Note: the PDK is modified. The flow below ran on IHP SG13G2 with a modified .lib file, in which the cells' delays, pin capacitances and power were randomly rescaled. The results are therefore not those of the original IHP SG13G2. The other PDK files (.lef, .gds, wire RC) are unchanged.

`src/rtl/sd_cmd_xfer_if.sv`:
```
// Request/response handshake between a host and the SD SPI command engine.
// The host drives the request fields; the engine returns status and captured response bytes.
interface sd_cmd_xfer_if;
  logic        start;
  logic [5:0]  command;
  logic [31:0] argument;
  logic [2:0]  resp_len;
  logic        busy;
  logic        done;
  logic        timeout;
  logic [39:0] resp;

  modport master (
    output start, command, argument, resp_len,
    input  busy, done, timeout, resp
  );

  modport slave (
    input  start, command, argument, resp_len,
    output busy, done, timeout, resp
  );
endinterface

```
`src/rtl/sd_cmd_xfer.sv`:
```
// SPI-mode SD command engine: sends a 48-bit command frame with CRC7, polls for the R1 start
// byte, captures up to RESP_MAX response bytes and pulses done.
module sd_cmd_xfer #(
  parameter int unsigned CLK_DIV  = 4,
  parameter int unsigned RESP_MAX = 5,
  parameter int unsigned NCR_MAX  = 8
) (
  input  logic         clock,
  input  logic         reset,
  sd_cmd_xfer_if.slave bus,
  output logic         sclk,
  output logic         mosi,
  input  logic         miso,
  output logic         cs_n
);

  typedef enum logic [2:0] {StIdle, StPre, StCmd, StPoll, StResp, StPost, StFin} state_e;

  localparam logic [7:0] DivLast  = 8'(CLK_DIV - 1);
  localparam logic [7:0] PollLast = 8'(NCR_MAX - 1);
  localparam logic [2:0] RespMax  = 3'(RESP_MAX);

  state_e      state_q, state_d;
  logic [7:0]  div_q, div_d;
  logic        sclk_q, sclk_d;
  logic [5:0]  bit_q, bit_d;
  logic [2:0]  byte_q, byte_d;
  logic [7:0]  poll_q, poll_d;
  logic [2:0]  rlen_q, rlen_d;
  logic [47:0] tx_q, tx_d;
  logic [7:0]  rx_q, rx_d;
  logic [39:0] resp_q, resp_d;
  logic        timeout_q, timeout_d;

  logic        active, tick, rise, fall, bit_end;
  logic [5:0]  bit_last;
  logic [39:0] frame_head;

  // Serial CRC7, x^7 + x^3 + 1, zero seed, MSB first.
  function automatic logic [6:0] crc7(input logic [39:0] data);
    logic [6:0] crc;
    logic       fb;
    crc = '0;
    for (int i = 39; i >= 0; i--) begin
      fb  = data[i] ^ crc[6];
      crc = {crc[5:0], 1'b0};
      if (fb) crc = crc ^ 7'h09;
    end
    return crc;
  endfunction

  assign active     = (state_q != StIdle) && (state_q != StFin);
  assign tick       = active && (div_q == DivLast);
  assign rise       = tick && !sclk_q;
  assign fall       = tick && sclk_q;
  assign bit_last   = (state_q == StCmd) ? 6'd47 : 6'd7;
  assign bit_end    = fall && (bit_q == bit_last);
  assign frame_head = {2'b01, bus.command, bus.argument};

  always_comb begin
    state_d   = state_q;
    div_d     = div_q;
    sclk_d    = sclk_q;
    bit_d     = bit_q;
    byte_d    = byte_q;
    poll_d    = poll_q;
    rlen_d    = rlen_q;
    tx_d      = tx_q;
    rx_d      = rx_q;
    resp_d    = resp_q;
    timeout_d = timeout_q;

    // Bit clock: SCLK low for the first half of each bit, high for the second.
    if (active) begin
      if (tick) begin
        div_d  = '0;
        sclk_d = ~sclk_q;
      end else begin
        div_d = div_q + 8'd1;
      end
      if (rise) rx_d = {rx_q[6:0], miso};
      if (fall) begin
        bit_d = bit_end ? 6'd0 : bit_q + 6'd1;
        if (state_q == StCmd) tx_d = {tx_q[46:0], 1'b0};
      end
    end

    unique case (state_q)
      StIdle: begin
        if (bus.start) begin
          state_d   = StPre;
          tx_d      = {frame_head, crc7(frame_head), 1'b1};
          rlen_d    = (bus.resp_len == 3'd0)   ? 3'd1    :
                      (bus.resp_len > RespMax) ? RespMax : bus.resp_len;
          resp_d    = '0;
          timeout_d = 1'b0;
          div_d     = '0;
          sclk_d    = 1'b0;
          bit_d     = '0;
          byte_d    = '0;
          poll_d    = '0;
        end
      end
      StPre:  if (bit_end) state_d = StCmd;
      StCmd:  if (bit_end) state_d = StPoll;
      StPoll: begin
        if (bit_end) begin
          if (!rx_q[7]) begin
            resp_d[39:32] = rx_q;
            byte_d        = 3'd1;
            state_d       = (rlen_q == 3'd1) ? StPost : StResp;
          end else if (poll_q == PollLast) begin
            timeout_d = 1'b1;
            state_d   = StPost;
          end else begin
            poll_d = poll_q + 8'd1;
          end
        end
      end
      StResp: begin
        if (bit_end) begin
          for (int i = 1; i < 5; i++) begin
            if (byte_q == 3'(i)) resp_d[8*(4-i) +: 8] = rx_q;
          end
          if (byte_q == rlen_q - 3'd1) state_d = StPost;
          else                         byte_d  = byte_q + 3'd1;
        end
      end
      StPost: if (bit_end) state_d = StFin;
      StFin: begin
        state_d = StIdle;
        byte_d  = '0;
        poll_d  = '0;
      end
      default: state_d = StIdle;
    endcase
  end

  always_ff @(posedge clock or posedge reset) begin
    if (reset) begin
      state_q   <= StIdle;
      div_q     <= '0;
      sclk_q    <= 1'b0;
      bit_q     <= '0;
      byte_q    <= '0;
      poll_q    <= '0;
      rlen_q    <= '0;
      tx_q      <= '0;
      rx_q      <= '0;
      resp_q    <= '0;
      timeout_q <= 1'b0;
    end else begin
      state_q   <= state_d;
      div_q     <= div_d;
      sclk_q    <= sclk_d;
      bit_q     <= bit_d;
      byte_q    <= byte_d;
      poll_q    <= poll_d;
      rlen_q    <= rlen_d;
      tx_q      <= tx_d;
      rx_q      <= rx_d;
      resp_q    <= resp_d;
      timeout_q <= timeout_d;
    end
  end

  assign sclk        = sclk_q;
  assign cs_n        = !active;
  assign mosi        = (state_q == StCmd) ? tx_q[47] : 1'b1;
  assign bus.busy    = active;
  assign bus.done    = (state_q == StFin);
  assign bus.timeout = timeout_q;
  assign bus.resp    = resp_q;

endmodule

```
`src/flat_wrapper.sv`:
```
// flat-port wrapper written by rule: the top's interface ports become plain ports
module sd_cmd_xfer_flat 
#(
  parameter int unsigned CLK_DIV  = 4,
  parameter int unsigned RESP_MAX = 5,
  parameter int unsigned NCR_MAX  = 8
)
  (clock, reset, sclk, mosi, miso, cs_n, bus_start, bus_command, bus_argument, bus_resp_len, bus_busy, bus_done, bus_timeout, bus_resp);
  sd_cmd_xfer_if bus_i ();
  input  logic clock;
  input  logic reset;
  output logic sclk;
  output logic mosi;
  input  logic miso;
  output logic cs_n;
  input wire logic [$bits(bus_i.start)-1:0] bus_start;
  input wire logic [$bits(bus_i.command)-1:0] bus_command;
  input wire logic [$bits(bus_i.argument)-1:0] bus_argument;
  input wire logic [$bits(bus_i.resp_len)-1:0] bus_resp_len;
  output wire logic [$bits(bus_i.busy)-1:0] bus_busy;
  output wire logic [$bits(bus_i.done)-1:0] bus_done;
  output wire logic [$bits(bus_i.timeout)-1:0] bus_timeout;
  output wire logic [$bits(bus_i.resp)-1:0] bus_resp;
  assign bus_i.start = bus_start;
  assign bus_i.command = bus_command;
  assign bus_i.argument = bus_argument;
  assign bus_i.resp_len = bus_resp_len;
  assign bus_busy = bus_i.busy;
  assign bus_done = bus_i.done;
  assign bus_timeout = bus_i.timeout;
  assign bus_resp = bus_i.resp;
  sd_cmd_xfer #(.CLK_DIV(CLK_DIV), .RESP_MAX(RESP_MAX), .NCR_MAX(NCR_MAX)) u_core (.clock(clock), .reset(reset), .bus(bus_i), .sclk(sclk), .mosi(mosi), .miso(miso), .cs_n(cs_n));
endmodule
```
`config.mk`:
```
export PLATFORM = ihp-sg13g2
export DESIGN_NAME = sd_cmd_xfer_flat
export DESIGN_NICKNAME = d
export VERILOG_FILES = /design/src/rtl/sd_cmd_xfer_if.sv /design/src/rtl/sd_cmd_xfer.sv /design/src/flat_wrapper.sv
export SDC_FILE = /design/constraint.sdc
export NUM_CORES = 1
export LEC_CHECK = 0
export ABC_CLOCK_PERIOD_IN_PS = 2940
export BUFFER_PORTS_ARGS = -buffer_cell sg13g2_buf_4
export CAP_MARGIN = 20
export CORE_MARGIN = 24
export CORE_UTILIZATION = 40
export DETAILED_ROUTE_END_ITERATION = 12
export GPL_TIMING_DRIVEN = 0
export LIB_FILES = /design/modified/sg13g2_stdcell_typ_1p20V_25C.lib
export MAX_ROUTING_LAYER = Metal4
export SLEW_MARGIN = 20
export SYNTH_ARGS = -nofsm -noshare
export SYNTH_HDL_FRONTEND = slang
export SYNTH_SLANG_ARGS = --single-unit
```
`constraint.sdc`:
```
create_clock -name clock -period 2.94 [get_ports clock]
set_clock_uncertainty 0.1 [all_clocks]
set_input_delay 0.294 -clock clock [delete_from_list [all_inputs] [get_ports clock]]
set_output_delay 0.294 -clock clock [all_outputs]
set_load 0.01 [all_outputs]
```
`ihp-sg13g2_excerpts/config.mk`:
```
# From ihp-sg13g2/config.mk (excerpt)
# The design's config.mk overrides what is set with ?=.
export DONT_USE_CELLS += \
sg13g2_lgcp_1 \
sg13g2_sighold \
sg13g2_slgcp_1 \
sg13g2_dfrbp_2
export IO_PLACER_V ?= Metal2
export IO_PLACER_H ?= Metal3
export MIN_ROUTING_LAYER    ?= Metal2
export MAX_ROUTING_LAYER    ?= Metal5
```
`ihp-sg13g2_excerpts/tech.lef`:
```
# From ihp-sg13g2/lef/sg13g2_tech.lef (excerpt)
LAYER Metal1
  TYPE ROUTING ;
  DIRECTION HORIZONTAL ;
  PITCH 0.42 ;
  WIDTH 0.16 ;
END Metal1
LAYER Metal2
  TYPE ROUTING ;
  DIRECTION VERTICAL ;
  PITCH 0.48 ;
  WIDTH 0.20 ;
END Metal2
LAYER Metal3
  TYPE ROUTING ;
  DIRECTION HORIZONTAL ;
  PITCH 0.42 ;
  WIDTH 0.20 ;
END Metal3
LAYER Metal4
  TYPE ROUTING ;
  DIRECTION VERTICAL ;
  PITCH 0.48 ;
  WIDTH 0.20 ;
END Metal4
LAYER Metal5
  TYPE ROUTING ;
  DIRECTION HORIZONTAL ;
  PITCH 0.42 ;
  WIDTH 0.20 ;
END Metal5
# From ihp-sg13g2/lef/sg13g2_stdcell.lef (excerpt)
SITE CoreSite
  CLASS CORE ;
  SIZE 0.48 BY 3.78 ;
END CoreSite
```
`ihp-sg13g2_excerpts/setRC.tcl`:
```
# From ihp-sg13g2/setRC.tcl (excerpt)
# Resistance in kohm and capacitance in pF, per um of wire. Final timing uses extracted values instead.
set_layer_rc -layer Metal2 -resistance 2.53519E-03 -capacitance 1.69121E-04
set_layer_rc -layer Metal3 -resistance 1.54329E-03 -capacitance 1.82832E-04
set_layer_rc -layer Metal4 -resistance 6.31424E-04 -capacitance 1.66454E-04
set_layer_rc -layer Metal5 -resistance 6.84051E-04 -capacitance 8.57431E-05
set_wire_rc -signal -resistance 2.07259E-03 -capacitance 1.73072E-04
set_wire_rc -clock -resistance 2.48603E-03 -capacitance 1.44812E-04
```
`ihp-sg13g2_excerpts/modified/cells.lib`:
```
/* modified .lib: these are not the original PDK's values */
/* An excerpt, not the whole library; the values are the modified ones that the flow read. It holds,
   for a selection of cell families, the type with the most instances after synthesis of the first
   run. It also covers part of the worst setup path after layout of the first run. Some of that
   path's arcs have their delay table, with only the index points near the path's slews and loads.
   Where several tables fit an arc's edges, the slowest sets its delay; tables that set no delay on
   this path are left out. The other tables are samples, cut to their first index points. Other
   cells, attributes and tables are omitted. */
/* /design/modified/sg13g2_stdcell_typ_1p20V_25C.lib (modified) */
library (sg13g2_stdcell_typ_1p20V_25C) {
  delay_model : table_lookup;
  capacitive_load_unit (1,pf);
  leakage_power_unit : "1pW";
  time_unit : "1ns";
  voltage_unit : "1V";
  input_threshold_pct_fall : 50;
  input_threshold_pct_rise : 50;
  nom_voltage : 1.2;
  output_threshold_pct_fall : 50;
  output_threshold_pct_rise : 50;
  slew_lower_threshold_pct_fall : 20;
  slew_lower_threshold_pct_rise : 20;
  slew_upper_threshold_pct_fall : 80;
  slew_upper_threshold_pct_rise : 80;
  power_lut_template (POWER_7x7ds1) {
    variable_1 : input_transition_time;
    variable_2 : total_output_net_capacitance;
  }
  lu_table_template (TIMING_DELAY_7x7ds1) {
    variable_1 : input_net_transition;
    variable_2 : total_output_net_capacitance;
  }
  power_lut_template (passive_POWER_7x1ds1) {
    variable_1 : input_transition_time;
  }
  cell (sg13g2_a21oi_1) {
    area : 9.072;
    cell_leakage_power : 56.0937;
    pin (Y) {
      direction : "output";
      function : "!((A1*A2)+B1)";
      max_capacitance : 0.3;
      timing () {
        related_pin : "B1";
        timing_sense : negative_unate;
        timing_type : combinational;
        when : "(A1 * !A2)";
        cell_rise (TIMING_DELAY_7x7ds1) {
          index_1 ("0.0186, 0.0966, 0.174");
          index_2 ("0.001, 0.0234");
          values ( \
            "0.0557573, 0.224131", \
            "0.0900575, 0.26853", \
            "0.110959, 0.310871" \
          );
        }
      }
    }
    pin (A1) {
      direction : "input";
      capacitance : 0.00226044;
      rise_capacitance : 0.00223944;
      fall_capacitance : 0.00228144;
    }
    pin (A2) {
      direction : "input";
      capacitance : 0.00228712;
      rise_capacitance : 0.00232187;
      fall_capacitance : 0.00225237;
    }
    pin (B1) {
      direction : "input";
      capacitance : 0.00215872;
      rise_capacitance : 0.0022116;
      fall_capacitance : 0.00210584;
    }
  }
  cell (sg13g2_and2_1) {
    area : 9.072;
    cell_leakage_power : 66.0528;
    pin (X) {
      direction : "output";
      function : "(A*B)";
      max_capacitance : 0.3;
    }
    pin (A) {
      direction : "input";
      capacitance : 0.00170352;
      rise_capacitance : 0.00170473;
      fall_capacitance : 0.0017023;
    }
    pin (B) {
      direction : "input";
      capacitance : 0.0016992;
      rise_capacitance : 0.00173496;
      fall_capacitance : 0.00166344;
    }
  }
  cell (sg13g2_and3_1) {
    area : 12.7008;
    pin (X) {
      direction : "output";
      function : "(A*B*C)";
      max_capacitance : 0.3;
      timing () {
        related_pin : "A";
        timing_sense : positive_unate;
        timing_type : combinational;
        cell_rise (TIMING_DELAY_7x7ds1) {
          index_1 ("0.0186, 0.0966, 0.174");
          index_2 ("0.001, 0.0234, 0.039");
          values ( \
            "0.132154, 0.243297, 0.307922", \
            "0.178899, 0.290792, 0.355841", \
            "0.212928, 0.327078, 0.392159" \
          );
        }
      }
    }
    pin (A) {
      direction : "input";
      capacitance : 0.00169893;
      rise_capacitance : 0.00169416;
      fall_capacitance : 0.0017037;
    }
    pin (B) {
      direction : "input";
      capacitance : 0.00168465;
      rise_capacitance : 0.00171288;
      fall_capacitance : 0.00165643;
    }
    pin (C) {
      direction : "input";
      capacitance : 0.00169006;
      rise_capacitance : 0.00172633;
      fall_capacitance : 0.00165379;
    }
  }
  cell (sg13g2_buf_1) {
    area : 7.2576;
    cell_leakage_power : 52.9522;
    pin (X) {
      direction : "output";
      function : "A";
      max_capacitance : 0.3;
    }
    pin (A) {
      direction : "input";
      capacitance : 0.00158437;
      rise_capacitance : 0.00160491;
      fall_capacitance : 0.00156383;
    }
  }
  cell (sg13g2_buf_8) {
    area : 23.5872;
    pin (X) {
      direction : "output";
      function : "A";
      max_capacitance : 2.4;
      timing () {
        related_pin : "A";
        timing_sense : positive_unate;
        timing_type : combinational;
        cell_rise (TIMING_DELAY_7x7ds1) {
          index_1 ("0.0186, 0.0966");
          index_2 ("0.001, 0.1872");
          values ( \
            "0.0910688, 0.209799", \
            "0.152696, 0.273343" \
          );
        }
      }
    }
    pin (A) {
      direction : "input";
      capacitance : 0.00599605;
      rise_capacitance : 0.0060962;
      fall_capacitance : 0.0058959;
    }
  }
  cell (sg13g2_dfrbpq_1) {
    area : 48.9888;
    cell_leakage_power : 250.153;
    pin (Q) {
      direction : "output";
      function : "IQ";
      max_capacitance : 0.3;
      timing () {
        related_pin : "CLK";
        timing_sense : non_unate;
        timing_type : rising_edge;
        cell_rise (TIMING_DELAY_7x7ds1) {
          index_1 ("0.0186, 0.0966, 0.174");
          index_2 ("0.001, 0.0234");
          values ( \
            "0.24072, 0.341196", \
            "0.29858, 0.399941", \
            "0.33811, 0.439285" \
          );
        }
      }
    }
    pin (CLK) {
      direction : "input";
      capacitance : 0.00210496;
      rise_capacitance : 0.00225671;
      fall_capacitance : 0.00192791;
      internal_power () {
        rise_power (passive_POWER_7x1ds1) {
          index_1 ("0.0186, 0.0966, 0.174");
          values ( \
            "0.00817463, 0.00788877, 0.00790831" \
          );
        }
      }
    }
    pin (D) {
      direction : "input";
      capacitance : 0.00107891;
      rise_capacitance : 0.00107124;
      fall_capacitance : 0.00108659;
    }
    pin (RESET_B) {
      direction : "input";
      capacitance : 0.00386586;
      rise_capacitance : 0.00387341;
      fall_capacitance : 0.00385957;
    }
    ff (IQ,IQN) {
      clear : "RESET_B'";
      clocked_on : "CLK";
      next_state : "D";
    }
  }
  cell (sg13g2_inv_1) {
    area : 5.4432;
    cell_leakage_power : 40.322;
    pin (Y) {
      direction : "output";
      function : "!(A)";
      max_capacitance : 0.3;
      timing () {
        related_pin : "A";
        timing_sense : negative_unate;
        timing_type : combinational;
        cell_rise (TIMING_DELAY_7x7ds1) {
          index_1 ("0.0186, 0.0966");
          index_2 ("0.001, 0.0234");
          values ( \
            "0.0199478, 0.08235", \
            "0.0386384, 0.123558" \
          );
        }
      }
    }
    pin (A) {
      direction : "input";
      capacitance : 0.0028101;
      rise_capacitance : 0.00286082;
      fall_capacitance : 0.0027594;
    }
  }
  cell (sg13g2_mux2_1) {
    area : 18.144;
    cell_leakage_power : 184.754;
    pin (X) {
      direction : "output";
      function : "(!S*A0)+(S*A1)";
      max_capacitance : 0.3;
      timing () {
        related_pin : "S";
        timing_sense : negative_unate;
        timing_type : combinational;
        when : "(A0 * !A1)";
        cell_fall (TIMING_DELAY_7x7ds1) {
          index_1 ("0.174, 0.3294");
          index_2 ("0.001, 0.0234, 0.039");
          values ( \
            "0.280236, 0.375772, 0.428549", \
            "0.324484, 0.420156, 0.472788" \
          );
        }
      }
      internal_power () {
        related_pin : "S";
        rise_power (POWER_7x7ds1) {
          index_1 ("0.0186, 0.0966, 0.174");
          index_2 ("0.001, 0.0234");
          values ( \
            "0.00698911, 0.00728217", \
            "0.00691878, 0.00719698", \
            "0.00689476, 0.00711844" \
          );
        }
      }
    }
    pin (A0) {
      direction : "input";
      capacitance : 0.00197419;
      rise_capacitance : 0.00200434;
      fall_capacitance : 0.00194404;
    }
    pin (A1) {
      direction : "input";
      capacitance : 0.00204807;
      rise_capacitance : 0.0020781;
      fall_capacitance : 0.00201805;
    }
    pin (S) {
      direction : "input";
      capacitance : 0.00358572;
      rise_capacitance : 0.00361858;
      fall_capacitance : 0.00355286;
    }
  }
  cell (sg13g2_nand2_1) {
    area : 7.2576;
    cell_leakage_power : 66.6214;
    pin (Y) {
      direction : "output";
      function : "!(A*B)";
      max_capacitance : 0.3;
      timing () {
        related_pin : "A";
        timing_sense : negative_unate;
        timing_type : combinational;
        cell_rise (TIMING_DELAY_7x7ds1) {
          index_1 ("0.0186, 0.0966, 0.174");
          index_2 ("0.001, 0.0234");
          values ( \
            "0.0288519, 0.110313", \
            "0.0555061, 0.164482", \
            "0.0688077, 0.207401" \
          );
        }
      }
    }
    pin (A) {
      direction : "input";
      capacitance : 0.00202015;
      rise_capacitance : 0.00204935;
      fall_capacitance : 0.00199095;
    }
    pin (B) {
      direction : "input";
      capacitance : 0.00208468;
      rise_capacitance : 0.00216722;
      fall_capacitance : 0.00200214;
    }
  }
  cell (sg13g2_nor2b_1) {
    area : 9.072;
    cell_leakage_power : 102.904;
    pin (Y) {
      direction : "output";
      function : "!(A+!B_N)";
      max_capacitance : 0.3;
    }
    pin (A) {
      direction : "input";
      capacitance : 0.0019295;
      rise_capacitance : 0.00197827;
      fall_capacitance : 0.00188072;
    }
    pin (B_N) {
      direction : "input";
      capacitance : 0.00149551;
      rise_capacitance : 0.00151545;
      fall_capacitance : 0.00147559;
    }
  }
  cell (sg13g2_nor3_2) {
    area : 16.3296;
    pin (Y) {
      direction : "output";
      function : "!(A+B+C)";
      max_capacitance : 0.6;
      timing () {
        related_pin : "B";
        timing_sense : negative_unate;
        timing_type : combinational;
        cell_rise (TIMING_DELAY_7x7ds1) {
          index_1 ("0.0966, 0.174, 0.3294");
          index_2 ("0.001, 0.0468");
          values ( \
            "0.156176, 0.522354", \
            "0.181659, 0.568181", \
            "0.21318, 0.655683" \
          );
        }
      }
    }
    pin (A) {
      direction : "input";
      capacitance : 0.0038014;
      rise_capacitance : 0.00375798;
      fall_capacitance : 0.00384481;
    }
    pin (B) {
      direction : "input";
      capacitance : 0.00379619;
      rise_capacitance : 0.0037951;
      fall_capacitance : 0.00379727;
    }
    pin (C) {
      direction : "input";
      capacitance : 0.00367742;
      rise_capacitance : 0.00379048;
      fall_capacitance : 0.00356436;
    }
  }
  cell (sg13g2_o21ai_1) {
    area : 9.072;
    cell_leakage_power : 58.2544;
    pin (Y) {
      direction : "output";
      function : "!((A1+A2)*B1)";
      max_capacitance : 0.3;
      timing () {
        related_pin : "A1";
        timing_sense : negative_unate;
        timing_type : combinational;
        cell_fall (TIMING_DELAY_7x7ds1) {
          index_1 ("0.0966, 0.174");
          index_2 ("0.001, 0.0234");
          values ( \
            "0.0944437, 0.227756", \
            "0.115953, 0.266124" \
          );
        }
      }
    }
    pin (A1) {
      direction : "input";
      capacitance : 0.00259609;
      rise_capacitance : 0.00266742;
      fall_capacitance : 0.00252477;
    }
    pin (A2) {
      direction : "input";
      capacitance : 0.00257226;
      rise_capacitance : 0.00271621;
      fall_capacitance : 0.00242832;
    }
    pin (B1) {
      direction : "input";
      capacitance : 0.00247142;
      rise_capacitance : 0.00254071;
      fall_capacitance : 0.00240212;
    }
  }
  cell (sg13g2_or3_1) {
    area : 12.7008;
    cell_leakage_power : 54.8653;
    pin (X) {
      direction : "output";
      function : "(A+B+C)";
      max_capacitance : 0.3;
      timing () {
        related_pin : "A";
        timing_sense : positive_unate;
        timing_type : combinational;
        cell_rise (TIMING_DELAY_7x7ds1) {
          index_1 ("0.0186, 0.0966");
          index_2 ("0.001, 0.0234, 0.039");
          values ( \
            "0.107809, 0.220769, 0.293765", \
            "0.176088, 0.289707, 0.362635" \
          );
        }
      }
    }
    pin (A) {
      direction : "input";
      capacitance : 0.00179002;
      rise_capacitance : 0.00179732;
      fall_capacitance : 0.00178273;
    }
    pin (B) {
      direction : "input";
      capacitance : 0.00174406;
      rise_capacitance : 0.00176942;
      fall_capacitance : 0.00171871;
    }
    pin (C) {
      direction : "input";
      capacitance : 0.00165813;
      rise_capacitance : 0.00172458;
      fall_capacitance : 0.00159168;
    }
  }
  cell (sg13g2_tielo) {
    area : 7.2576;
    cell_leakage_power : 28.924;
    pin (L_LO) {
      direction : "output";
      function : "0";
    }
  }
  cell (sg13g2_xnor2_1) {
    area : 14.5152;
    cell_leakage_power : 99.3312;
    pin (Y) {
      direction : "output";
      function : "!(A^B)";
      max_capacitance : 0.3;
      internal_power () {
        related_pin : "B";
        rise_power (POWER_7x7ds1) {
          index_1 ("0.0186, 0.0966, 0.174");
          index_2 ("0.001, 0.0234, 0.039");
          values ( \
            "0.00739783, 0.00736709, 0.00719925", \
            "0.00708425, 0.00723086, 0.00719523", \
            "0.00708944, 0.00724383, 0.00719269" \
          );
        }
      }
    }
    pin (A) {
      direction : "input";
      capacitance : 0.00365416;
      rise_capacitance : 0.00367574;
      fall_capacitance : 0.00363259;
    }
    pin (B) {
      direction : "input";
      capacitance : 0.0033074;
      rise_capacitance : 0.00332125;
      fall_capacitance : 0.00329356;
    }
  }
  cell (sg13g2_xor2_1) {
    area : 14.5152;
    pin (X) {
      direction : "output";
      function : "(A^B)";
      max_capacitance : 0.3;
      timing () {
        related_pin : "B";
        timing_sense : positive_unate;
        timing_type : combinational;
        when : "!A";
        cell_rise (TIMING_DELAY_7x7ds1) {
          index_1 ("0.0186, 0.0966, 0.174");
          index_2 ("0.001, 0.0234");
          values ( \
            "0.0995622, 0.270452", \
            "0.141214, 0.314992", \
            "0.169532, 0.343411" \
          );
        }
      }
    }
    pin (A) {
      direction : "input";
      capacitance : 0.00373443;
      rise_capacitance : 0.00377887;
      fall_capacitance : 0.00368997;
    }
    pin (B) {
      direction : "input";
      capacitance : 0.00333815;
      rise_capacitance : 0.0033909;
      fall_capacitance : 0.00328539;
    }
  }
}
```
Results with the modified .lib:
# After elaboration in Yosys (flattened, before gate mapping)
# Cells that the tools add are included.
dict set report totals {
  ff_bits 129
  input_bits 45
}
dict set report classes {
  add_sub_neg 5
  magnitude_cmp 1
  n_eq_ne 33
  muxes 176
  bitwise 78
  reduce_logical 25
}
# op n
set ops {}
lappend ops {{two-way mux 7 bit} 78}
lappend ops {{two-way mux 48 bit} 5}
lappend ops {{two-way mux 4 bit} 39}
lappend ops {{two-way mux 8 bit} 14}
lappend ops {{NOT 2 bit} 39}
lappend ops {{one-hot mux 32 bit (2 select lines)} 1}
lappend ops {{two-way mux 3 bit} 16}
lappend ops {{two-way mux 40 bit} 1}
lappend ops {{bitwise XOR 1 bit} 38}
lappend ops {{two-way mux 6 bit} 6}
lappend ops {{two-way mux 32 bit} 1}
lappend ops {{!= test 2 x 1 -> 1 bit, second input constant} 12}
lappend ops {{one-hot mux 8 bit (3 select lines)} 1}
lappend ops {{AND reduction 4 bit} 5}
lappend ops {{one-hot mux 3 bit (6 select lines)} 1}
lappend ops {{adder 8 x 1 -> 8 bit, second input constant} 2}
lappend ops {{one-hot mux 8 bit (2 select lines)} 1}
lappend ops {{equality test 3 x 2 -> 1 bit, second input constant} 4}
lappend ops {{equality test 3 bit, second input constant} 4}
lappend ops {{one-hot mux 3 bit (4 select lines)} 1}
lappend ops {{two-way mux 1 bit} 10}
lappend ops {{AND reduction 5 bit} 2}
lappend ops {{equality test 3 x 1 -> 1 bit, second input constant} 3}
lappend ops {{equality test 8 x 2 -> 1 bit, second input constant} 1}
lappend ops {{other kinds (20)} 33}

# Logic depth before layout (Yosys ltp)
# Gate-level depths: netlist of the first run.
dict set report depth {
  ltp_word 158
  mapped_depth 12
  mapped_depth_nobuf 9
}

# Worst setup path after synthesis of the first run
# No wires, ideal clock.
dict set report synth_timing {
  kind {register to register}
  from {register u_core.state_q[2]}
  to {register u_core.resp_q[7], in the netlist u_core.bus.resp[7]}
  setup_time_ns 0.195
  arrival_ns 2.115
  setup_slack_ns 0.530
  path_stages_with_launch 13
  period_less_slack_ns 2.410
  cell_sequence {dfrbpq_1 buf_8 xor2_1 o21ai_1 nor3_2 and2_1 buf_8 and3_1 buf_8 a21oi_1 a21oi_1 buf_2 mux2_1}
}
dict set report synth_via {
  elab_chain_cells 7
  elab_cells_between_ends 17
  cone_classes {eq/ne: 7; mux: 2; reduce/logical: 8}
}
# element line_no
set synth_lines {}
lappend synth_lines {{start: declaration} sd_cmd_xfer.sv:23} ;# state_e state_q, state_d;
lappend synth_lines {{start signal: assignment} sd_cmd_xfer.sv:141} ;# state_q <= StIdle;
lappend synth_lines {{start signal: assignment} sd_cmd_xfer.sv:153} ;# state_q <= state_d;
lappend synth_lines {{parallel branches: the longest is 7 deep, another holds two-way mux 6 bit} --}
lappend synth_lines {{end signal: assignment} sd_cmd_xfer.sv:162} ;# resp_q <= resp_d;
lappend synth_lines {{end: declaration} sd_cmd_xfer.sv:32} ;# logic [39:0] resp_q, resp_d;
# Parallel ways; which one is timed is not known.
# A chain may end at the register's enable or synchronous reset.

# Worst setup path in the final report of the first run
dict set report layout_timing {
  from {register u_core.state_q[2]}
  to {register u_core.resp_q[6], in the netlist u_core.bus.resp[6]}
}
# Same word-level chain as after synthesis.

# The excerpt's cells in the synthesized netlist of the first run
# cell_type n total_area_um2
set synth_cells_by_type {}
lappend synth_cells_by_type {dfrbpq_1 128 6270.6}
lappend synth_cells_by_type {nand2_1 71 515.3}
lappend synth_cells_by_type {xnor2_1 68 987.0}
lappend synth_cells_by_type {o21ai_1 64 580.6}
lappend synth_cells_by_type {a21oi_1 53 480.8}
lappend synth_cells_by_type {nor2b_1 51 462.7}
lappend synth_cells_by_type {mux2_1 48 870.9}
lappend synth_cells_by_type {buf_1 36 261.3}
lappend synth_cells_by_type {xor2_1 25 362.9}
lappend synth_cells_by_type {and2_1 14 127.0}
lappend synth_cells_by_type {inv_1 13 70.8}
lappend synth_cells_by_type {buf_8 5 117.9}
lappend synth_cells_by_type {and3_1 3 38.1}
lappend synth_cells_by_type {or3_1 2 25.4}
lappend synth_cells_by_type {nor3_2 1 16.3}
lappend synth_cells_by_type {tielo 1 7.3}
lappend synth_cells_by_type {{other types (18)} 116 1115.7}
lappend synth_cells_by_type {total 699 12310.5}

# Worst setup path after layout of the first run, arc by arc
# Extracted parasitics: loads include the wires, and delays are computed at the effective capacitance, not at the whole load.
dict set report layout_launch {
  kind {register to register}
  launch_clk_at_ns 0.5652
}
# cell_type pins edge_in_out wire_delay_in_ns input_transition_ns load_cap_pF arc_delay_ns
set layout_path_arcs {}
lappend layout_path_arcs {dfrbpq_1 {CLK to Q} {rise to rise} 0.0000 0.0374 0.0071 0.2822}
lappend layout_path_arcs {buf_8 {A to X} {rise to rise} 0.0000 0.0604 0.0222 0.1378}
lappend layout_path_arcs {xor2_1 {B to X} {rise to rise} 0.0001 0.0424 0.0070 0.1584}
lappend layout_path_arcs {o21ai_1 {A1 to Y} {rise to fall} 0.0001 0.1115 0.0131 0.1723}
lappend layout_path_arcs {nor3_2 {B to Y} {fall to rise} 0.0002 0.1282 0.0083 0.2266}
lappend layout_path_arcs {and2_1 {A to X} {rise to rise} 0.0001 0.1772 0.0064 0.2018}
lappend layout_path_arcs {buf_8 {A to X} {rise to rise} 0.0000 0.0634 0.0223 0.1402}
lappend layout_path_arcs {and3_1 {A to X} {rise to rise} 0.0001 0.0427 0.0078 0.1801}
lappend layout_path_arcs {buf_8 {A to X} {rise to rise} 0.0001 0.0736 0.0359 0.1567}
lappend layout_path_arcs {a21oi_1 {A2 to Y} {rise to fall} 0.0009 0.0530 0.0066 0.1018}
lappend layout_path_arcs {a21oi_1 {B1 to Y} {fall to rise} 0.0001 0.0866 0.0033 0.1042}
lappend layout_path_arcs {buf_2 {A to X} {rise to rise} 0.0000 0.0814 0.0569 0.2788}
lappend layout_path_arcs {mux2_1 {S to X} {rise to fall} 0.0009 0.1996 0.0029 0.2955}
dict set report layout_path_end {
  arrival_ns 3.0041
  t_required_ns 3.2168
  setup_slack_ns 0.2127
}

Results with the modified .lib:
==> results.md, run 1 <==
* Dpl hpwl at roughly 18,000 um
* Clk slew on worst S/H paths at about 0.040 ns
* Final design utilization at 54.7%
* DRT Metal2 WL at between 10,000 and 15,000 um
* Proportion of layout cells with a drive suffix above 1 at about 19%
* Post-Synthesis Cells at 699
* Failing checks: max-fanout violations
* Crit path time final at approximately 2.7 ns
* Max VDD drop at 3560 uV
* Initial Util at just over 40%
* Post-synth top area cell: dfrbpq_1
* Sequential fraction of the synthesis area at 50.9%
* Num rows at 45
* Sw Pwr at between 0.7 and 0.8 mW
* Fin. max-slew vios at 0
* Post-synth top area share at between 50% and 60%
* Internal at around 3.5 mW
* Initial antenna violation count at 0
* Yosys reg bits at 128
* GRT Util Overall at under 10%
* Critical Path Sink Type: flop
* First-pass iteration count of the detailed router at 5
* Max-fanout violation count at 1
* Final worst-path cycle share at ~93%
* Syn Nets at 744
* Placed instance count at ~840
* Ranking of synthesized cells by area: dfrbpq_1, xnor2_1, mux2_1
* Vias in the first global route at 5,864
* Top FF cell, synth: dfrbpq_1
* CP max stage cell: mux2_1
* Vias/cell at ~5.7
* First DRT Iteration DRCs at between 200 and 250
* Final design area excluding fillers at roughly 16,000 sq um
* TritonCTS clock tree: built
* Crit path DAT at approximately 3 ns
* Worst-path cell chain: buf_8 > xor2_1 > o21ai_1 > nor3_2 > and2_1 > buf_8 > and3_1 > buf_8 > a21oi_1 > a21oi_1 > buf_2 > mux2_1
* Setup CP Type: reg -> reg
* Crit. Startpoint: u_core.state_q[2]
* Post-route ant nets at 0
* Fmax at ~370 MHz
* Routed len/inst at 26.6 um
* RR Startpoint: u_core.state_q[2]
* Aggregate global routing overflow at 0
* Via count at 5,381
* Clock Power Share at around 50%
* Net Sw Frac at 16.7%
* # DRC at 0
* Fin nets at roughly 980
* Max Cap Viol at 0
* Die X at 223 um
* WL Metal3 at 10,900 um
* # setup viols final at 0
* Final wirelength at approximately 25,000 um
* Synth warn at 1
* Syn avg cell area at approximately 18 sq um
* CTS Sinks at approximately 130
* Clock Root Buffer: buf_8
* Crit path top cell by count: buf_8
* Max clock buf depth at 3
* Tap Count at 0
* CP Launch Type: flop
* Fill cells at between 1,500 and 2,000
* Inserted Clock Buffers at 49
* Area Overhead vs Synth at 32.3%
* Leakage power at 500 nW
* Critical path fanouts, max at 8
* Power Dens Cells at 259 nW/um^2
* Hold wc startpoint: bus_start
* Largest net degree at the start of global routing at 17
* Placed inst area at 14,000 sq um
* Sum of buffers and inverters on the critical path at 4
* Boundary Pins at 91
* Fin. Hold Viols at 0
* Die Ht at between 200 and 250 um
* Die ar. at about 50,000 sq um
* Worst path top cell family by delay: buffers and inverters
* Seq pwr share at 39.5%
* Metal4 routed WL at 414 um
* Antenna diode instance count at 0
* Worst skew pair latency at roughly 0.57 ns
* Port-buffer cells at between 80 and 90
* H-tree depth at 5
* Final Power at between 4 and 5 mW
* Worst Tran Pin Value at 0.458 ns
* Syn Std Cell Area at around 12,000 sq um
* Finished Layout Cells at 936
* Routability Congestion at 0.660
* Status: complete, but fails checks
* Relative slew slack at roughly four fifths
* Comb power frac at 10.2%
* Placeable Area at between 20,000 and 30,000 sq um
* Slowest Stage Delay on Critical Path at 0.30 ns
* Hold WC Path Type: in -> reg
* Required @ worst endpoint at 3.22 ns
* Synth unique cells at 34
* First-pass GRT wire length at between 30,000 and 40,000 um
[through the flow]
step | setup TNS (ns) | setup slack, ns | hold WS (ns)
after detailed placement | -3.95 | -0.369 | 0.328
after global placement | -67.12 | -0.541 | 0.317
after floorplan | 0 | 0.443 | 0.297
after global routing | -0.00870 | -0.00621 | 0.0693
after CTS | 0 | 0.00683 | 0.0140
final | 0 | 0.213 | 0.0734
[kinds of logic after synthesis]
kind of cell / share of synthesized area, %
AOI/OAI and AO/OA: 10.7
xor gates and xnor gates: 11.0
buffers and inverters: 4.91
DFF: 50.9
muxes: 7.07
other: 0.0590
and+or+nand+nor: 15.4
[worst min-delay path: cells and delay by family]
family	cells	cell delay (ns)
compound gates	3	0.27
buf+inv	1	0.13
[synth_stat cells (3+ instances only)]
| cell | n |
|---|---|
| a21o_1 | 11 |
| a22oi_1 | 5 |
| xnor2_1 | 68 |
| nand3_1 | 12 |
| and2_1 | 14 |
| nor3_1 | 7 |
| nand4_1 | 4 |
| inv_1 | 13 |
| mux2_1 | 48 |
| and3_1 | 3 |
| nand2_1 | 71 |
| nand2b_1 | 6 |
| a221oi_1 | 3 |
| a21oi_1 | 53 |
| buf_2 | 13 |
| o21ai_1 | 64 |
| buf_1 | 36 |
| buf_8 | 5 |
| xor2_1 | 25 |
| nor2_1 | 40 |
| nor2b_1 | 51 |
| nand3b_1 | 4 |
| dfrbpq_1 | 128 |
[per-layer routing]
metal / GRT usage (%) / up-vias / part of all wire [%]
Metal5: - / - / 0
Metal4: 0 / 0 / 1.7
Metal3: 10.7 / 81 / 44
Metal2: 16.8 / 2398 / 54
Metal1: - / 2902 / -
[repair_timing]
item                                    CTS  global route
gates resized for setup                   5            17
hold buffers                             42             1
endpoints found under the hold margin    41             1
pin swaps                                 2             8
setup buffers                             2             6
endpoints found under the setup margin   31            60
[state kept, by name, indices dropped and copies added, names as in the netlist]
name                count
u_core.poll_q           8
u_core.div_q            8
u_core.sclk             1
u_core.bus.timeout      1
u_core.byte_q           3
u_core.state_q          3
u_core.bus.resp        39
u_core.tx_q            48
u_core.rlen_q           3
u_core.rx_q             8
u_core.bit_q            6
[cells in the final DEF, fill, tap and decap left out, types with 3 or more instances in the layout]
cell / n
a21o_1: 11
xnor2_1: 68
nand2_1: 71
buf_4: 93
buf_2: 22
buf_1: 79
nand3_1: 12
dfrbpq_1: 128
nand4_1: 4
inv_1: 13
nand3b_1: 4
nor2b_1: 51
nor3_1: 7
and3_1: 3
and2_1: 12
nor2_1: 40
a21oi_1: 52
buf_16: 16
a22oi_1: 5
nand2b_1: 6
mux2_1: 48
a221oi_1: 3
xor2_1: 25
buf_8: 40
o21ai_1: 64
dlygate4sd3_1: 43
[final timing paths]
| kind | endpoint | slack [ns] | cells past startpoint |
|---|---|---|---|
| hold / removal | u_core.poll_q[0] | 0.07 | 4 |
| max in group asynchronous | u_core.tx_q[14] | 1.15 | 6 |
| setup reg to reg | u_core.bus.resp[6] | 0.21 | 12 |
| min in group asynchronous | u_core.tx_q[5] | 0.22 | 3 |
| hold reg to reg | u_core.tx_q[47] | 0.34 | 2 |
| setup / recovery | u_core.bus.resp[6] | 0.21 | 12 |
[power by group through the flow]
stage | Sequential, mW | Combinational [mW] | Clock (mW)
global route | 1.67 | 0.485 | 2.24
floorplan | 1.69 | 0.278 | 0
global placement | 1.70 | 0.381 | 0
CTS | 1.67 | 0.425 | 2.15
detailed placement | 1.69 | 0.392 | 0
finish | 1.67 | 0.430 | 2.12
[cell type report]
cell class                      instances  area [sq um]  area share [%]
Inverter                               14          78.0           0.479
Clock buffer                           49          1500            9.23
Tie cell                                1          7.26          0.0446
Multi-Input combinational cell        500          5440            33.4
Timing Repair Buffer                  190          2460            15.1
Buffer                                 54           528            3.24
Sequential cell                       128          6270            38.5
No activity file was read; power rests on OpenSTA's default activity.
==> run 2, diff against run 1 <==
- ABC_AREA: unset -> 1
Results with the modified .lib:
==> run 2 against run 1 <==
The flow still finishes with violations (max-fanout violations). Core utilization shrank 0.20 points. Sequential share of layout area shrank 2.8 points. Non-clock buffer count grew 6. Flip-flop and latch count is the same. Worst hold slack gained 0.086 ns. Critical path depth grew 8. Worst setup slack lost 0.10 ns. Largest power group is now sequential cells.
==> results.md, run 2 <==
* Top FF cell, synth: dfrbpq_1
* Hold wc startpoint: bus_start
* Yosys reg bits at 128 (unchanged)
* Metal4 routed WL at 458 um (+11%)
* H-tree depth at 5 (unchanged)
* Max Cap Viol at 0 (unchanged)
* Reg with most FFs: u_core.tx_q
* Failing checks: max-fanout violations
* Proportion of layout cells with a drive suffix above 1 at 17.0% (-2.3 points)
* Seq pwr share at 37.7% (-1.8 points)
* Clock Root Buffer: buf_8
* Synth warn at 1 (unchanged)
* CP Launch Type: flop
* Routed len/inst at 23.2 um (-13%)
* Aggregate global routing overflow at 0 (unchanged)
* Final wirelength at 27,900 um (+12%)
* Post-synth top cells: nand2_1, dfrbpq_1, inv_1
* Top-count cell post-synth: nand2_1
* Num rows at 47 (+4.4%)
* Final design utilization at 54.5% (-0.20 points)
* Synth unique cells at 29 (-15%)
* First DRT Iteration DRCs at 280 (+28%)
* Worst-path cell chain: buf_8 > o21ai_1 > a21oi_2 > inv_4 > nand2_2 > inv_2 > nand2_2 > inv_2 > nand2_2 > nor2_2 > nand2_2 > inv_2 > nand3_1 > buf_8 > o21ai_1 > buf_1 > nand2_2 > buf_8 > buf_16 > o21ai_1
* GRT Util Overall at 9.71% (+0.39 points)
* Die Ht at 230 um (+2.8%)
* Largest net degree at the start of global routing at 17 (unchanged)
* Setup CP Type: reg -> reg
* Syn avg cell area at 14.0 sq um (-20%)
* Boundary Pins at 91 (unchanged)
* Critical Path Sink Type: flop
* Dpl hpwl at 21,000 um (+14%)
* Initial antenna violation count at 0 (unchanged)
* Commonest non-fill, non-tap cell in the layout: nand2_1
* Most frequent cells in the layout: nand2_1, dfrbpq_1, buf_1
* Via count at 6,681 (+24%)
* Required @ worst endpoint at 3.19 ns (-0.03 ns)
* Initial Util at 41.0% (-0.35 points)
* Post-synth top area share at 47.5% (-3.4 points)
* # DRC at 0 (unchanged)
* Ranking of synthesized cells by area: dfrbpq_1, nand2_1, nand3_1
* Crit path top cell by count: nand2_2
* Slowest Stage Delay on Critical Path at 0.27 ns (-0.03 ns)
* Sequential fraction of the synthesis area at 47.5% (-3.4 points)
* Placed inst area at 14,800 sq um (+5.8%)
* Hold WC Path Type: in -> reg
* Worst skew pair latency at 0.57 ns (about the same)
* Max clock buf depth at 3 (unchanged)
* WL Metal3 at 12,400 um (+14%)
* Vias/cell at 5.57 (-3.1%)
* Area Overhead vs Synth at 33.0%
* Tap Count at 0 (unchanged)
* Max reg flops at 48 (unchanged)
* Fmax at 354 MHz (-3.6%)
* Inserted Clock Buffers at 49 (unchanged)
* Crit. Startpoint: u_core.state_q[2]
* Comb power frac at 29.6% (+19 points)
* Leakage power at 540 nW (+8.0%)
* Clock Power Share at 32.8% (-18 points)
* First-pass iteration count of the detailed router at 4 (-1)
* Crit path time final at 2.83 ns (+0.100 ns)
* Antenna diode instance count at 0 (unchanged)
* DRT Metal2 WL at 15,000 um (+10%)
* Crit path DAT at 3.08 ns (+0.08 ns)
* Power Dens Cells at 370 nW/um^2 (+43%)
* TritonCTS clock tree: built
* Critical path fanouts, max at 8 (unchanged)
* Clk slew on worst S/H paths at 0.04 ns (about the same)
* Post-synth top area cell: dfrbpq_1
* Internal at 4.81 mW (+37%)
* Routability Congestion at 0.676 (+2.4%)
* Hold depth at 5 (+1)
* Syn Nets at 987 (+33%)
* Relative slew slack at 84.6% (+2.8 points)
* Fin. max-slew vios at 0 (unchanged)
* Syn Std Cell Area at 13,200 sq um (+7.2%)
* Port-buffer cells at 85 (-4.5%)
* Vias in the first global route at 6,808 (+16%)
* Fin nets at 1,246 (+27%)
* Max VDD drop at 12,400 uV (+250%)
* Worst path top cell family by delay: buffers and inverters
* CTS Sinks at 128 (unchanged)
* Status: complete, but fails checks
* RR Startpoint: u_core.state_q[2]
* Worst Tran Pin Value at 0.387 ns (-0.0705 ns)
* Post-route ant nets at 0 (unchanged)
* Final design area excluding fillers at 17,600 sq um (+7.8%)
* RSZ-0062 raised after global routing: true
* Final Power at 6.50 mW (+54%)
* # setup viols final at 0 (unchanged)
* Final worst-path cycle share at 96.2% (+3.4 points)
* CP max stage cell: dfrbpq_1
* Net Sw Frac at 26.0% (+9.3 points)
* Die ar. at 52,700 sq um (+5.7%)
* Fin. Hold Viols at 0 (unchanged)
* Sum of buffers and inverters on the critical path at 9 (+5)
* Max-fanout violation count at 1 (unchanged)
* CP Depth at 20 (+8)
* Die X at 230 um (+2.8%)
* Reg2reg path depth at 20 (+8)
* Sw Pwr at 1.69 mW (+140%)
* Post-Synthesis Cells at 942 (+35%)
* First-pass GRT wire length at 43,100 um (+9.4%)
* Placeable Area at 32,200 sq um (+8.2%)
==> run 2: changes by cell type in the layout (fill, tap and decap cells not counted), moves of 23 or more <==
cell     change
nor2_1      -32
nand3_1     +81
nand2_1    +261
a21oi_1     -28
nor2b_1     -47
mux2_1      -45
inv_1       +81
o21ai_1     +25
nand2_2     +32
xnor2_1     -23
==> run 2: tightest hold or removal path: stages <==
cell and delay [ns]:
buf_4 0.11, nand2_1 0.07, buf_1 0.16, o21ai_1 0.08
nor2_1 0.06
==> run 2: final timing paths <==
check	end	slack, ns
worst min register to register	u_core.tx_q[47]	0.32
max in group asynchronous	u_core.div_q[7]	1.11
worst min-delay path	u_core.div_q[1]	0.16
worst max-delay path	u_core.bus.resp[25]	0.11
min in group asynchronous	u_core.tx_q[43]	0.44
worst max register to register	u_core.bus.resp[25]	0.11
==> run 2: logic make-up (layout without fill, tap and decap cells) <==
| family | Yosys count | after routing | synth area share, % |
|---|---|---|---|
| flip-flops | 128 | 128 | 47.5 |
| other | 1 | 1 | 0.0550 |
| XOR/XNOR | 56 | 56 | 6.16 |
| AO/OA/AOI/OAI | 122 | 122 | 8.59 |
| multiplexers | 3 | 3 | 0.412 |
| buffers and inverters | 142 | 399 | 8.08 |
| AND/OR/NAND/NOR | 490 | 490 | 29.2 |
==> run 2: area by class of cell <==
cell class / instances / area [sq um]
Fill cell: 1803 / 14700
Sequential cell: 128 / 6270
Multi-Input combinational cell: 671 / 5910
Timing Repair Buffer: 209 / 2750
Clock buffer: 49 / 1500
Inverter: 100 / 573
Buffer: 41 / 537
Tie cell: 1 / 7.26
==> run 2: power groups by stage <==
stage                     Clock (mW)  Sequential, mW  Combinational, mW
after CTS                       2.15            2.44               1.71
after global routing            2.24            2.49               2.16
after floorplan                    0            2.44               1.02
after global placement             0            2.47               1.53
after detailed placement           0            2.46               1.63
final                           2.13            2.45               1.92
==> run 2: timing repair <==
item / in CTS / in global routing
setup buffers: 6 / 30
hold buffers: 42 / 0
hold endpoints to repair: 42 / 0
pin swaps: 4 / 16
endpoints found under the setup margin: 49 / 92
gates resized for setup: 9 / 47
==> run 2: metrics by stage <==
stage | setup TNS [ns] | cells | worst slack [ns] | hold WS, ns
final | 0 | 1199 | 0.112 | 0.159
after global routing | -1.09 | 1199 | -0.0748 | 0.147
after CTS | 0 | 1171 | 0.00415 | 0.140
after detailed placement | -4.85 | 1074 | -0.188 | 0.301
after global placement | -75.10 | 1027 | -0.629 | 0.296
after floorplan | 0 | 942 | 0.441 | 0.279
==> run 2: layer usage <==
metal	vias to the layer above	global-route usage [%]	part of all wire, %
Metal1	3611	-	-
Metal2	2973	17.0	54
Metal3	97	11.6	45
Metal4	0	0.0503	1.6
Metal5	-	-	0
